`config.mk`:
```
export PLATFORM = ihp-sg13g2
export DESIGN_NAME = i2s_tx_stereo
export DESIGN_NICKNAME = d
export VERILOG_FILES = /design/src/rtl/i2s_tx_stereo.sv
export SDC_FILE = /design/constraint.sdc
export NUM_CORES = 1
export LEC_CHECK = 0
export BUFFER_PORTS_ARGS = -buffer_cell sg13g2_buf_4
export CORE_ASPECT_RATIO = 2
export CORE_MARGIN = 20
export CORE_UTILIZATION = 50
export CTS_CLUSTER_SIZE = 6
export DETAILED_ROUTE_END_ITERATION = 16
export PLACE_DENSITY = 0.7
export SLEW_MARGIN = 0
export SYNTH_ARGS = -nofsm -noshare
export SYNTH_HDL_FRONTEND = slang
export SYNTH_SLANG_ARGS = --single-unit
export TNS_END_PERCENT = 50
```
`constraint.sdc`:
```
create_clock -name sys_clock -period 2.2 [get_ports sys_clock]
set_clock_uncertainty 0.05 [all_clocks]
set_input_delay 0 -clock sys_clock [delete_from_list [all_inputs] [get_ports sys_clock]]
set_output_delay 0 -clock sys_clock [all_outputs]
set_load 0.01 [all_outputs]
```
`src/rtl/i2s_tx_stereo.sv`:
```
// i2s_tx_stereo: stereo I2S / left-justified serial transmitter.
// Bit clock is derived from sys_clock by a divider, so the block has a
// single clock domain. Frames enter a small FIFO via valid/ready and are
// serialised MSB-first with zero padding up to SLOT_W bits per channel.
// Optional feature macro: I2S_UNDERRUN_CNT_EN adds a saturating 16-bit
// underrun_count output.
module i2s_tx_stereo #(
  parameter int SAMPLE_W   = 16,
  parameter int SLOT_W     = 32,
  parameter int BCLK_DIV   = 4,
  parameter int FIFO_DEPTH = 4,
  parameter int LJ_MODE    = 0
) (
  input  logic                          sys_clock,
  input  logic                          reset,
  input  logic [SAMPLE_W-1:0]           in_left,
  input  logic [SAMPLE_W-1:0]           in_right,
  input  logic                          in_valid,
  output logic                          in_ready,
  output logic [$clog2(FIFO_DEPTH):0]   fifo_level,
  output logic                          bit_clock,
  output logic                          word_clock,
  output logic                          data_bit,
`ifdef I2S_UNDERRUN_CNT_EN
  output logic                          underrun,
  output logic [15:0]                   underrun_count
`else
  output logic                          underrun
`endif
);

  localparam int PTR_W = $clog2(FIFO_DEPTH);
  localparam int LVL_W = PTR_W + 1;
  localparam int K_W   = $clog2(2 * SLOT_W);
  localparam int DIV_W = (BCLK_DIV > 1) ? $clog2(BCLK_DIV) : 1;

  localparam logic [K_W-1:0]   K_LAST   = K_W'(2 * SLOT_W - 1);
  localparam logic [K_W-1:0]   K_SLOT   = K_W'(SLOT_W);
  localparam logic [DIV_W-1:0] DIV_LAST = DIV_W'(BCLK_DIV - 1);
  localparam logic [LVL_W-1:0] LVL_FULL = LVL_W'(FIFO_DEPTH);

  // Next frame bit index, wrapping at the end of the stereo frame.
  function automatic logic [K_W-1:0] k_next(input logic [K_W-1:0] k);
    logic [K_W-1:0] n;
    if (k == K_LAST) n = {K_W{1'b0}};
    else             n = k + K_W'(1);
    return n;
  endfunction

  // LRCK level while frame bit k is on the wire (I2S leads by one bit).
  function automatic logic wclk_for(input logic [K_W-1:0] k);
    logic w;
    if (LJ_MODE != 0) w = (k >= K_SLOT);
    else              w = (k_next(k) >= K_SLOT);
    return w;
  endfunction

  // Slot bit j of a sample, MSB first; positions past SAMPLE_W shift out as 0.
  function automatic logic slot_bit(input logic [SAMPLE_W-1:0] s,
                                    input logic [K_W-1:0]      j);
    logic [SAMPLE_W-1:0] sh;
    sh = s << j;
    return sh[SAMPLE_W-1];
  endfunction

  logic [2*SAMPLE_W-1:0] mem_q [FIFO_DEPTH];
  logic [PTR_W-1:0]      wr_ptr_q, wr_ptr_d, rd_ptr_q, rd_ptr_d;
  logic [LVL_W-1:0]      level_q, level_d;
  logic                  in_ready_q, in_ready_d;
  logic [DIV_W-1:0]      div_q, div_d;
  logic                  bclk_q, bclk_d;
  logic [K_W-1:0]        k_q, k_d;
  logic [K_W-1:0]        j_s;
  logic                  wclk_q, wclk_d;
  logic                  data_q, data_d;
  logic                  underrun_q, underrun_d;
  logic [SAMPLE_W-1:0]   left_q, left_d, right_q, right_d;
  logic                  push_s, pop_s, fall_s, frame_s;
`ifdef I2S_UNDERRUN_CNT_EN
  logic [15:0]           underrun_count_q, underrun_count_d;
`endif

  // Next-state logic: divider, frame sequencing, FIFO bookkeeping.
  always_comb begin
    div_d      = div_q;
    bclk_d     = bclk_q;
    k_d        = k_q;
    j_s        = k_q;
    wclk_d     = wclk_q;
    data_d     = data_q;
    underrun_d = 1'b0;
    left_d     = left_q;
    right_d    = right_q;
    rd_ptr_d   = rd_ptr_q;
    wr_ptr_d   = wr_ptr_q;
    level_d    = level_q;

    fall_s  = (div_q == DIV_LAST) && bclk_q;
    frame_s = fall_s && (k_q == K_LAST);
    pop_s   = frame_s && (level_q != {LVL_W{1'b0}});
    push_s  = in_valid && in_ready_q;

    if (div_q == DIV_LAST) begin
      div_d  = {DIV_W{1'b0}};
      bclk_d = ~bclk_q;
    end else begin
      div_d  = div_q + DIV_W'(1);
    end

    if (frame_s) begin
      if (pop_s) begin
        left_d   = mem_q[rd_ptr_q][2*SAMPLE_W-1:SAMPLE_W];
        right_d  = mem_q[rd_ptr_q][SAMPLE_W-1:0];
        rd_ptr_d = rd_ptr_q + PTR_W'(1);
      end else begin
        left_d     = {SAMPLE_W{1'b0}};
        right_d    = {SAMPLE_W{1'b0}};
        underrun_d = 1'b1;
      end
    end else begin
      left_d = left_q;
    end

    if (fall_s) begin
      k_d    = k_next(k_q);
      wclk_d = wclk_for(k_d);
      if (k_d >= K_SLOT) begin
        j_s    = k_d - K_SLOT;
        data_d = slot_bit(right_d, j_s);
      end else begin
        j_s    = k_d;
        data_d = slot_bit(left_d, j_s);
      end
    end else begin
      k_d = k_q;
    end

    if (push_s) begin
      wr_ptr_d = wr_ptr_q + PTR_W'(1);
    end else begin
      wr_ptr_d = wr_ptr_q;
    end

    case ({push_s, pop_s})
      2'b10:   level_d = level_q + LVL_W'(1);
      2'b01:   level_d = level_q - LVL_W'(1);
      default: level_d = level_q;
    endcase

    in_ready_d = (level_d < LVL_FULL);
  end

`ifdef I2S_UNDERRUN_CNT_EN
  // Saturating count of underrun pulses.
  always_comb begin
    if (underrun_d && (underrun_count_q != 16'hFFFF)) begin
      underrun_count_d = underrun_count_q + 16'd1;
    end else begin
      underrun_count_d = underrun_count_q;
    end
  end
`endif

  // State registers with synchronous reset.
  always_ff @(posedge sys_clock) begin
    if (reset) begin
      div_q      <= {DIV_W{1'b0}};
      bclk_q     <= 1'b0;
      k_q        <= K_LAST;
      wclk_q     <= (LJ_MODE != 0);
      data_q     <= 1'b0;
      underrun_q <= 1'b0;
      left_q     <= {SAMPLE_W{1'b0}};
      right_q    <= {SAMPLE_W{1'b0}};
      rd_ptr_q   <= {PTR_W{1'b0}};
      wr_ptr_q   <= {PTR_W{1'b0}};
      level_q    <= {LVL_W{1'b0}};
      in_ready_q <= 1'b1;
`ifdef I2S_UNDERRUN_CNT_EN
      underrun_count_q <= 16'h0000;
`endif
    end else begin
      div_q      <= div_d;
      bclk_q     <= bclk_d;
      k_q        <= k_d;
      wclk_q     <= wclk_d;
      data_q     <= data_d;
      underrun_q <= underrun_d;
      left_q     <= left_d;
      right_q    <= right_d;
      rd_ptr_q   <= rd_ptr_d;
      wr_ptr_q   <= wr_ptr_d;
      level_q    <= level_d;
      in_ready_q <= in_ready_d;
`ifdef I2S_UNDERRUN_CNT_EN
      underrun_count_q <= underrun_count_d;
`endif
    end
  end

  // FIFO storage; contents are don't-care once the pointers are reset.
  always_ff @(posedge sys_clock) begin
    if (!reset && push_s) begin
      mem_q[wr_ptr_q] <= {in_left, in_right};
    end
  end

  assign in_ready   = in_ready_q;
  assign fifo_level = level_q;
  assign bit_clock  = bclk_q;
  assign word_clock = wclk_q;
  assign data_bit   = data_q;
  assign underrun   = underrun_q;
`ifdef I2S_UNDERRUN_CNT_EN
  assign underrun_count = underrun_count_q;
`endif

endmodule
```
# After elaboration in Yosys (flattened, before gate mapping)
# Memories as Yosys holds them, arrays and structs flattened. A register that Yosys moved wholly into a read port is not among the register bits.
# Cells that the tools add are included.
# Widths: inputs -> output; s select.
dict set report totals {
  mem_bits_rw 128
  output_inout_bits 8
  memories 1
  in_bits 35
  regBits 52
}
dict set report classes {
  n_shift 2
  n_reduce_logical 10
  order_cmp 3
  n_addsub 8
  eq_ne 5
  bitwise 2
  n_mux 15
}
# name depth word_bits rd rd_ports_with_merged_regs wr line
set mem_list {}
lappend mem_list {mem_q 4 32 1 1 1 66} ;# logic [2*SAMPLE_W-1:0] mem_q [FIFO_DEPTH];
# op count
set op_table {}
lappend op_table {{$mux 16} 4}
lappend op_table {{$shl 16x6->16} 2}
lappend op_table {{$mux 6} 4}
lappend op_table {{$add 6x1->6 const B} 2}
lappend op_table {{$eq 6x6->1 const B} 2}
lappend op_table {{$ge 6x6->1 const B} 2}
lappend op_table {{$add 2x1->2 const B} 3}
lappend op_table {{$pmux 3 s2} 1}
lappend op_table {{$sub 6x6->6 const B} 1}
lappend op_table {{$logic_and 1x1->1} 5}
lappend op_table {{$eq 2x2->1 const B} 2}
lappend op_table {{$mux 1} 4}
lappend op_table {{$mux 2} 2}
lappend op_table {{$reduce_or 2->1} 2}
lappend op_table {{$add 3x1->3 const B} 1}
lappend op_table {{$lt 3x3->1 const B} 1}
lappend op_table {{$reduce_bool 3->1} 1}
lappend op_table {{$sub 3x1->3 const B} 1}
lappend op_table {{$eq 2x1->1 const B} 1}
lappend op_table {{$not 1->1} 2}
lappend op_table {{$reduce_and 2->1} 1}
lappend op_table {{$logic_not 1->1} 1}

# Logic depth before layout (Yosys ltp)
# Gate-level depths: netlist of run 1.
dict set report logic_depth {
  depth_word 8
  ltp_mapped 11
  depth_no_buf 7
}

# Least setup slack after synthesis of run 1
# No wires, ideal clock.
dict set report synth_path {
  path_type {register to register}
  from {reg (tool-made name)}
  to {reg data_q (netlist: data_bit)}
  setup_time_ns 0.132
  path_slack_ns 0.775
  stages_incl_launch_ff 9
  required_time_ns 2.018
  n_path_buf 3
  arrival_ns 1.243
  cell_sequence {dfrbpq_1 > buf_2 > buf_4 > buf_4 > mux4_1 > a22oi_1 > a22oi_1 > a22oi_1 > nand4_1}
}
# item line
set synth_lines {}
lappend synth_lines {{end signal, assigned} 187} ;# data_q <= data_d;
lappend synth_lines {{end, declared} 75} ;# logic data_q, data_d;

# Worst setup path after layout of run 1
dict set report layout_path {
  from {reg k_q[0]}
  to {reg data_q (netlist: data_bit)}
}
dict set report layout_between {
  elab_chain_len 7
}
# item line
set layout_lines {}
lappend layout_lines {{start, declared} 72} ;# logic [K_W-1:0] k_q, k_d;
lappend layout_lines {{start signal, assigned} 185} ;# k_q <= k_d;
lappend layout_lines {{parallel branches: the longest is 6 deep, another holds $add 6x1->6} -}
lappend layout_lines {{$mux 1 *} 127} ;# if (k_d >= K_SLOT) begin
# Mark *: on every way between the ends. The select of a mux whose other input is x is not followed.
# A chain may end at the register's enable or synchronous reset.

==> results of run 1 <==
-- layout make-up --
type                       count  area, um2  area share
timing repair buffer         142       1671     0.08746
sequential                   182       8916      0.4667
inverter                       8      43.55    0.002279
clock buffer                  49       1504     0.07873
clock inverter                10      54.43    0.002849
tie                          182       1321     0.06914
multi-input combinational    366       5596      0.2929
-- layer usage --
| metal | track usage | share of wire | up-vias |
|---|---|---|---|
| Metal1 | - | - | 2880 |
| Metal2 | 0.2255 | 0.59 | 2500 |
| Metal3 | 0.1055 | 0.38 | 110 |
| Metal4 | 0 | 0.031 | 0 |
| Metal5 | 0 | 0 | - |
-- power breakdown --
group	total, mW	internal, mW	switching, mW
combinational	0.763	0.502	0.261
sequential	5.54	5.32	0.229
clock	3.23	2.17	1.05
total	9.53	7.99	1.54
-- cells in the final DEF (no fill, tap or decap), types with 2 or more instances in the layout --
master         instances
tiehi                182
buf_2                 10
nand3b_1               2
a221oi_1               3
inv_1                 18
buf_16                16
or4_1                  2
buf_1                 55
a22oi_1               38
xor2_1                 3
and3_2                 4
mux2_1               128
nor2b_1                6
nand2_1               13
and3_1                 3
buf_8                 33
nand3_1                6
nand4_1                5
xnor2_1                8
dfrbpq_1             182
nor4_2                 7
and2_1                 4
o21ai_1                8
buf_4                 42
nor2_1                57
a21oi_1               12
mux4_1                32
dlygate4sd3_1         35
nand2b_1               6
nor3_1                12
a21o_1                 4
-- sequential cells by signal, summed over array words and instances (netlist names), 2 cells and up, named ones only --
register / flops
fifo_level: 3
mem_q: 128
wr_ptr_q: 2
rd_ptr_q: 2
k_q: 6
div_q: 2
left_q: 16
right_q: 16
-- worst max path at each step --
stage / to / start / cells after the start
final: data_bit / k_q[0] / 9
after global routing: data_bit / k_q[0] / 9
after CTS: data_bit / k_q[0] / 9
after detailed placement: data_bit / k_q[0] / 9
after global placement: data_bit / k_q[0] / 9
after floorplan: data_bit / register / 8
-- tightest hold or removal path, cell delays in order --
cell,delay (ns)
dlygate4sd3_1,0.36
buf_4,0.08
mux2_1,0.10
-- kinds of logic after synthesis --
family / Yosys count / share of synthesized area
other: 1 / 0.0004797
multiplexers: 160 / 0.2341
buffers and inverters: 54 / 0.04042
flip-flops: 182 / 0.5893
AND/OR/NAND/NOR: 130 / 0.07963
XOR/XNOR: 11 / 0.01055
AO/OA/AOI/OAI: 65 / 0.04548
-- metrics by stage --
| step | total power [mW] | hold WS (ns) | utilization |
|---|---|---|---|
| CTS | 9.568 | 0.1386 | 0.6452 |
| finish | 9.533 | 0.1575 | 0.6452 |
| floorplan | 6.042 | 0.07919 | - |
| global route | 9.811 | 0.1202 | 0.6452 |
| detailed placement | 6.305 | 0.1305 | 0.5733 |
| global placement | 6.241 | 0.1183 | 0.5733 |
==> flow_summary.json, run 1 <==
{
  "status": "finished with violations",
  "violations": "max-fanout violations",
  "synthTopCellsByArea": "dfrbpq_1 (59%), mux2_1 (15%), mux4_1 (8.1%), nor2_1 (2.7%), a22oi_1 (2.7%)",
  "metal3RoutedLength_mm": 10.00,
  "r2r_setup_slack_ns": 0.30,
  "power.leakage_nw": 795.5,
  "min_period_ns": 1.895,
  "track_usage": 0.07932,
  "cpPeakStageDelay_ns": 0.27,
  "maxSlewViolCount": 0,
  "start_util": 0.5110,
  "whs_path_depth": 3,
  "hold_path.class": "in2reg",
  "antenna_left": 0,
  "syn_inst": 603,
  "die_h_um": 286.0,
  "tightest_slew_ns": 0.3308,
  "cts.htree.levels": 5,
  "dp_slack_ns": 0.3450,
  "ys_types": 33,
  "yosysMostFrequentCell": "dfrbpq_1",
  "relSlewSlack": 0.8681,
  "synth-seq-cells": 182,
  "ys_seq_area_frac": 0.5893,
  "endpoint_kind": "register",
  "synthFlopType": "dfrbpq_1",
  "drv_fanout": 1,
  "dr_total_vias": 5490,
  "final_cells": 939,
  "cp.required_ns": 2.39,
  "crit_arrival_ns": 2.08,
  "fillers": 1362,
  "power.density_cell_area_mw_per_mm2": 499.0,
  "grt_max_degree": 17,
  "tapCellCount": 0,
  "io_buffer_count": 42,
  "fp.dieW_um": 163.0,
  "grt_antenna_before_repair": 0,
  "clockBufferDepth": 3,
  "clkSinkCount": 182,
  "insertion_delay_ns": 0.37,
  "stdcell_area_mm2": 0.01911,
  "wirelength_mm": 26.59,
  "worstSetupPathType": "reg2reg",
  "rr_endpoint": "data_bit",
  "yosysTopAreaCell": "dfrbpq_1",
  "r2r_start": "k_q[0]",
  "route.detailed.drc": 0,
  "crit_family": "simple AND/OR/NAND/NOR gates",
  "synthTopCellsByCount": "dfrbpq_1 (182), mux2_1 (128), nor2_1 (57)",
  "metal2Wirelength_mm": 15.76,
  "placed_area_mm2": 0.01698,
  "nets": 966,
  "routedWlPerCell_um": 28.32,
  "gp_congestion": 0.4800,
  "hold_end": "mem_q[3][29]",
  "hold_start": "in_left[13]",
  "rsz0062_at_grt": "no",
  "synth.top_cell.area_share": 0.5893,
  "dieArea_mm2": 0.04662,
  "worstPathMaxFanout": 8,
  "ctsResizeCount": 0,
  "fp-row-count": 64,
  "setup_tns_ns": 0,
  "vias_per_cell": 5.847,
  "grt_pass1_vias": 5895,
  "ctsHoldBuffers": 35,
  "syn_area_mm2": 0.01513,
  "dp_cells": 845,
  "path_common_cell": "buf_1",
  "critPathLaunchType": "register",
  "min_period_over_period": 0.8616,
  "dp_hpwl_mm": 19.75,
  "path_cells": "buf_1 > and3_2 > nand3_1 > buf_1 > buf_1 > a22oi_1 > a221oi_1 > nand4_1 > nand4_1",
  "first_iter_violations": 279,
  "synth_area_per_cell_um2": 25.09,
  "wl_metal4_um": 837,
  "cp_slowest_cell": "nand3_1",
  "yosysWarnings": 1,
  "root_buffer": "buf_8",
  "core_area_mm2": 0.02961,
  "drive_gt1_frac": 0.1203,
  "fin_ws_ns": 0.3046,
  "n_antenna_cell": 0,
  "maxCapViolations": 0,
  "path_buf_inv": 3,
  "cts_setup_buffers": 0,
  "pin_count": 43,
  "hold_viol_final": 0,
  "reg2reg_depth": 9,
  "cts_tree": "built",
  "setup_viol": 0,
  "ir_drop_uv": 10750,
  "grt_pass1_wl_mm": 41.27,
  "gr-total-overflow": 0,
  "max_freq_mhz": 527.6,
  "clk_pin_slew_ns": 0.03,
  "area_delta_synth_final_pct": 26.27,
  "numCtsBuffers": 49,
  "first_pass_iters": 4
}
Note: power is estimated with default switching activity, not from simulation.
==> run 2: changes to the inputs <==
- PLACE_DENSITY: 0.7 -> 0.71
==> run 2 against run 1 <==
- the run still ends with max-fanout violations unresolved
- die area unchanged
- core utilization shrank 0.067 points
- power barely moved
- flip-flop and latch count stayed put
- fmax is 2.3% higher
- critical endpoint unchanged
- largest power group unchanged
==> flow_summary.json, run 2 (synthesis results as in run 1) <==
{
  "max_freq_mhz": 539.7,
  "post-route-util": 0.6445,
  "layout.area.seq_mm2": 0.008916,
  "first_iter_violations": 356,
  "tightest_slew_ns": 0.6284,
  "reg2reg_depth": 9,
  "crit_end": "data_bit",
  "min_period_over_period": 0.8423,
  "start_util": 0.5110,
  "crit_arrival_ns": 2.05,
  "final_cell_mix": "dfrbpq_1 (182), tiehi (182), mux2_1 (128), nor2_1 (57), buf_1 (55)",
  "worstSetupPathType": "reg2reg",
  "fp-row-count": 64,
  "route.detailed.drc": 0,
  "cp.required_ns": 2.40,
  "power.leakage_nw": 807.0,
  "fp.dieW_um": 163.0,
  "status": "finished with violations",
  "placed_area_mm2": 0.01697,
  "fillers": 1334,
  "dieArea_mm2": 0.04662,
  "pin_count": 43,
  "endpoint_kind": "register",
  "tapCellCount": 0,
  "worstPathMaxFanout": 8,
  "ir_drop_uv": 5706,
  "maxCapViolations": 0,
  "antenna_left": 0,
  "critPathLaunchType": "register",
  "gr-total-overflow": 0,
  "setup_viol": 0,
  "r2r_setup_slack_ns": 0.35,
  "routedWlPerCell_um": 28.02,
  "top_regs": "mem_q: 128 flops, left_q: 16 flops, right_q: 16 flops",
  "area_delta_synth_final_pct": 26.14,
  "clkPwrFrac": 0.338,
  "track_usage": 0.07936,
  "cts_tree": "built",
  "r2r_start": "k_q[3]",
  "clkSinkCount": 182,
  "multi_input_area_mm2": 0.005596,
  "setup_tns_ns": 0,
  "rsz0062_at_grt": "no",
  "cts.htree.levels": 5,
  "ctsHoldBuffers": 34,
  "numCtsBuffers": 49,
  "switching_share": 0.1614,
  "vias_per_cell": 5.836,
  "grt_pass1_vias": 5850,
  "combPwrFrac": 0.080,
  "dr_total_vias": 5468,
  "io_buffer_count": 42,
  "power.internal_mw": 7.988,
  "clk_pin_slew_ns": 0.03,
  "stdcell_area_mm2": 0.01909,
  "grt_pass1_wl_mm": 41.60,
  "relSlewSlack": 0.7494,
  "first_pass_iters": 4,
  "fin_ws_ns": 0.3470,
  "gp_congestion": 0.4896,
  "grt_antenna_before_repair": 0,
  "rr_endpoint": "data_bit",
  "maxSlewViolCount": 0,
  "cts_setup_buffers": 0,
  "root_buffer": "buf_8",
  "critical_path.startpoint": "k_q[3]",
  "largest_reg_flops": 128,
  "power.density_cell_area_mw_per_mm2": 499.1,
  "grt_max_degree": 17,
  "seqPwrFrac": 0.582,
  "whs_ns": 0.1593,
  "insertion_delay_ns": 0.37,
  "min_period_ns": 1.853,
  "nets": 964,
  "hold_path.class": "in2reg",
  "ctsResizeCount": 0,
  "top_register": "mem_q",
  "clockBufferDepth": 3,
  "p_sw_mw": 1.538,
  "n_antenna_cell": 0,
  "drv_fanout": 1,
  "dp_slack_ns": 0.3750,
  "dp_hpwl_mm": 19.72,
  "drive_gt1_frac": 0.1195,
  "hold_viol_final": 0,
  "violations": "max-fanout violations",
  "die_h_um": 286.0,
  "wirelength_mm": 26.25,
  "core_area_mm2": 0.02961
}
[run 2: how the worst min path moves through the flow]
stage	start	endpoint	slack [ns]	cells after the start
finish	in_left[9]	mem_q[3][25]	0.16	3
global route	in_right[1]	mem_q[0][1]	0.13	3
CTS	in_left[9]	mem_q[3][25]	0.12	3
detailed placement	in_right[1]	mem_q[0][1]	0.16	2
global placement	in_left[0]	mem_q[3][16]	0.15	2
floorplan	in_right[0]	mem_q[0][0]	0.08	1
[run 2: worst max-delay path, cell delays in order, from the launching register on]
cell and delay (ns):
dfrbpq_1 0.27, nand3_1 0.18, nor4_2 0.33, buf_1 0.23
buf_1 0.15, a22oi_1 0.10, nor2_1 0.08, or4_1 0.12
nand4_1 0.14, nand4_1 0.08
[run 2: metal layers]
metal	vias to the layer above	wire, um	global-route usage
Metal5	-	34	0
Metal4	2	1114	0.002140
Metal3	124	9847	0.1039
Metal2	2465	15260	0.2256
Metal1	2877	-	-
[run 2: power groups by stage]
| stage | Sequential, mW | Clock, mW | Combinational [mW] |
|---|---|---|---|
| after floorplan | 5.49 | 0 | 0.556 |
| after global placement | 5.55 | 0 | 0.694 |
| after detailed placement | 5.59 | 0 | 0.718 |
| after CTS | 5.55 | 3.25 | 0.769 |
| after global routing | 5.59 | 3.39 | 0.834 |
| final | 5.55 | 3.22 | 0.764 |
[run 2: layout make-up]
type | instances | share of cell area
clock buffers | 49 | 0.07881
flip-flops and latches | 182 | 0.4672
clock inverters | 10 | 0.002852
repair buffers | 140 | 0.08651
tie cells | 182 | 0.06921
inverters | 8 | 0.002282
multi-input cells | 366 | 0.2932
[run 2: through the flow]
step	power [mW]	cells
6_report	9.527	937
4_1_cts	9.572	937
5_1_grt	9.821	937
3_3_place_gp	6.242	844
2_1_floorplan	6.042	784
3_5_place_dp	6.307	844
==> run 3: changes to the inputs <==
- clock period: 2.2 -> 1.8 ns (I/O delays scaled with it)
==> run 3 against run 2 <==
- the flow still finishes with violations (max-fanout violations)
- via count rose by 0.95%
- die area did not move
- core utilization rose by 0.21 points
- worst setup slack got worse by 0.22 ns
- combinational power rose by 23%
- cell count did not move
- sequential power rose by 22%
- non-clock buffer count did not move
- critical endpoint unchanged
- clock power rose by 21%
- critical path depth fell by 1
- highest routed layer is now Metal4
- sequential share of layout area fell by 0.14 points
- register-to-register slack got worse by 0.22 ns
==> flow_summary.json, run 3 (synthesis results as in run 1) <==
{
  "power.leakage_nw": 798.7,
  "vias_per_cell": 5.891,
  "n_antenna_cell": 0,
  "route.detailed.drc": 0,
  "grt_pass1_vias": 5892,
  "status": "finished with violations",
  "metal4_usage": 0.001945,
  "endpoint_kind": "register",
  "dp_slack_ns": 0.1003,
  "top_register": "mem_q",
  "dp_hpwl_mm": 19.53,
  "track_usage": 0.07864,
  "top_regs": "mem_q: 128 flops, left_q: 16 flops, right_q: 16 flops",
  "maxSlewViolCount": 0,
  "stdcell_area_mm2": 0.01915,
  "setup_viol": 0,
  "grt_pass1_wl_mm": 41.37,
  "numCtsBuffers": 49,
  "hold_start": "reset",
  "wirelength_mm": 26.17,
  "min_period_ns": 1.676,
  "worstPathMaxFanout": 8,
  "r2r_start": "k_q[5]",
  "ir_drop_uv": 8191,
  "critical_path.startpoint": "k_q[5]",
  "final_cell_mix": "tiehi (182), dfrbpq_1 (181), mux2_1 (128), nor2_1 (57), buf_1 (48)",
  "setup_tns_ns": 0,
  "fin_ws_ns": 0.1238,
  "rsz0062_at_grt": "no",
  "grt.busiest_layer": "Metal2",
  "grt_antenna_before_repair": 0,
  "core_area_mm2": 0.02961,
  "first_iter_violations": 294,
  "metal3RoutedLength_mm": 9.755,
  "final_common_cell": "tiehi",
  "area_delta_synth_final_pct": 26.55,
  "metal3_usage": 0.1035,
  "cp.required_ns": 2.00,
  "largest_reg_flops": 128,
  "wl_metal4_um": 900,
  "crit_arrival_ns": 1.87,
  "start_util": 0.5110,
  "min_period_over_period": 0.9312,
  "hold_path.class": "in2reg",
  "final_cells": 937,
  "root_buffer": "buf_8",
  "power.density_cell_area_mw_per_mm2": 607.2,
  "routedWlPerCell_um": 27.93,
  "drv_fanout": 1,
  "violations": "max-fanout violations",
  "metal2Wirelength_mm": 15.52,
  "grt_use_metal2": 0.2231,
  "gr-total-overflow": 0,
  "antenna_left": 0,
  "tightest_slew_ns": 0.3627,
  "relSlewSlack": 0.8553,
  "drive_gt1_frac": 0.1270,
  "worstSetupPathType": "reg2reg",
  "clockBufferDepth": 3,
  "clk_pin_slew_ns": 0.03,
  "dieArea_mm2": 0.04662,
  "critPathLaunchType": "register",
  "max_freq_mhz": 596.6,
  "dr_total_vias": 5520,
  "tapCellCount": 0,
  "gp_congestion": 0.4917,
  "maxCapViolations": 0,
  "cts_tree": "built",
  "hold_viol_final": 0,
  "io_buffer_count": 42,
  "fp-row-count": 64,
  "dp_cells": 842,
  "die_h_um": 286.0,
  "nets": 964,
  "pin_count": 43,
  "clkSinkCount": 182,
  "fp.dieW_um": 163.0,
  "placed_area_mm2": 0.01700,
  "first_pass_iters": 4,
  "grt_max_degree": 17,
  "fillers": 1366,
  "insertion_delay_ns": 0.37,
  "cts.htree.levels": 5
}
==> run 3: cell types whose count changed in the layout (fill, tap and decap cells not counted), moves of 2 or more <==
| cell | previous run | this run |
|---|---|---|
| buf_1 | 55 | 48 |
| buf_2 | 8 | 10 |
| buf_4 | 43 | 45 |
| buf_8 | 33 | 35 |
==> run 3: repair_timing <==
item	in CTS	in global routing
hold buffers	35	0
setup endpoints to repair	0	1
gates resized for setup	0	4
endpoints found under the hold margin	144	0
setup buffers	0	1
==> run 3: final cells by class <==
cell class,instances,area (um2),area share
Tie cell,182,1321,0.06898
Timing Repair Buffer,140,1711,0.08936
Clock buffer,49,1504,0.07856
Clock inverter,10,54.43,0.002843
Sequential cell,182,8918,0.4657
Multi-Input combinational cell,366,5596,0.2922
Inverter,8,43.55,0.002274
==> run 3: layer usage <==
metal,part of all wire,vias to the layer above
Metal1,-,2870
Metal2,0.59,2530
Metal3,0.37,120
Metal4,0.034,0
Metal5,0,-
==> run 3: worst paths after layout <==
| check | to | cells after the start | slack (ns) |
|---|---|---|---|
| worst max-delay path | data_bit | 8 | 0.12 |
| worst min-delay path | fifo_level[2] | 3 | 0.12 |
| worst max register to register | data_bit | 8 | 0.12 |
| worst min register to register | word_clock | 2 | 0.26 |
==> run 3: per-stage QoR <==
step           hold slack, ns  total power, mW  utilization
4_1_cts               0.09084            11.68       0.6460
6_report               0.1191            11.63       0.6466
3_5_place_dp           0.1194            7.709       0.5741
2_1_floorplan         0.07919            7.385            -
5_1_grt               0.09792            11.98       0.6466
3_3_place_gp           0.1171            7.625       0.5741
==> run 3: power breakdown <==
group | internal, mW | switching, mW
registers | 6.50 | 0.290
clock network | 2.65 | 1.25
logic | 0.617 | 0.320
==> run 3: critical path: stages (launching register included) <==
cell and delay (ns):
dfrbpq_1 0.26, nand3_1 0.18, nor4_2 0.23, buf_4 0.18, buf_2 0.13, a22oi_1 0.11, a221oi_1 0.17, nand4_1 0.17
nand4_1 0.08
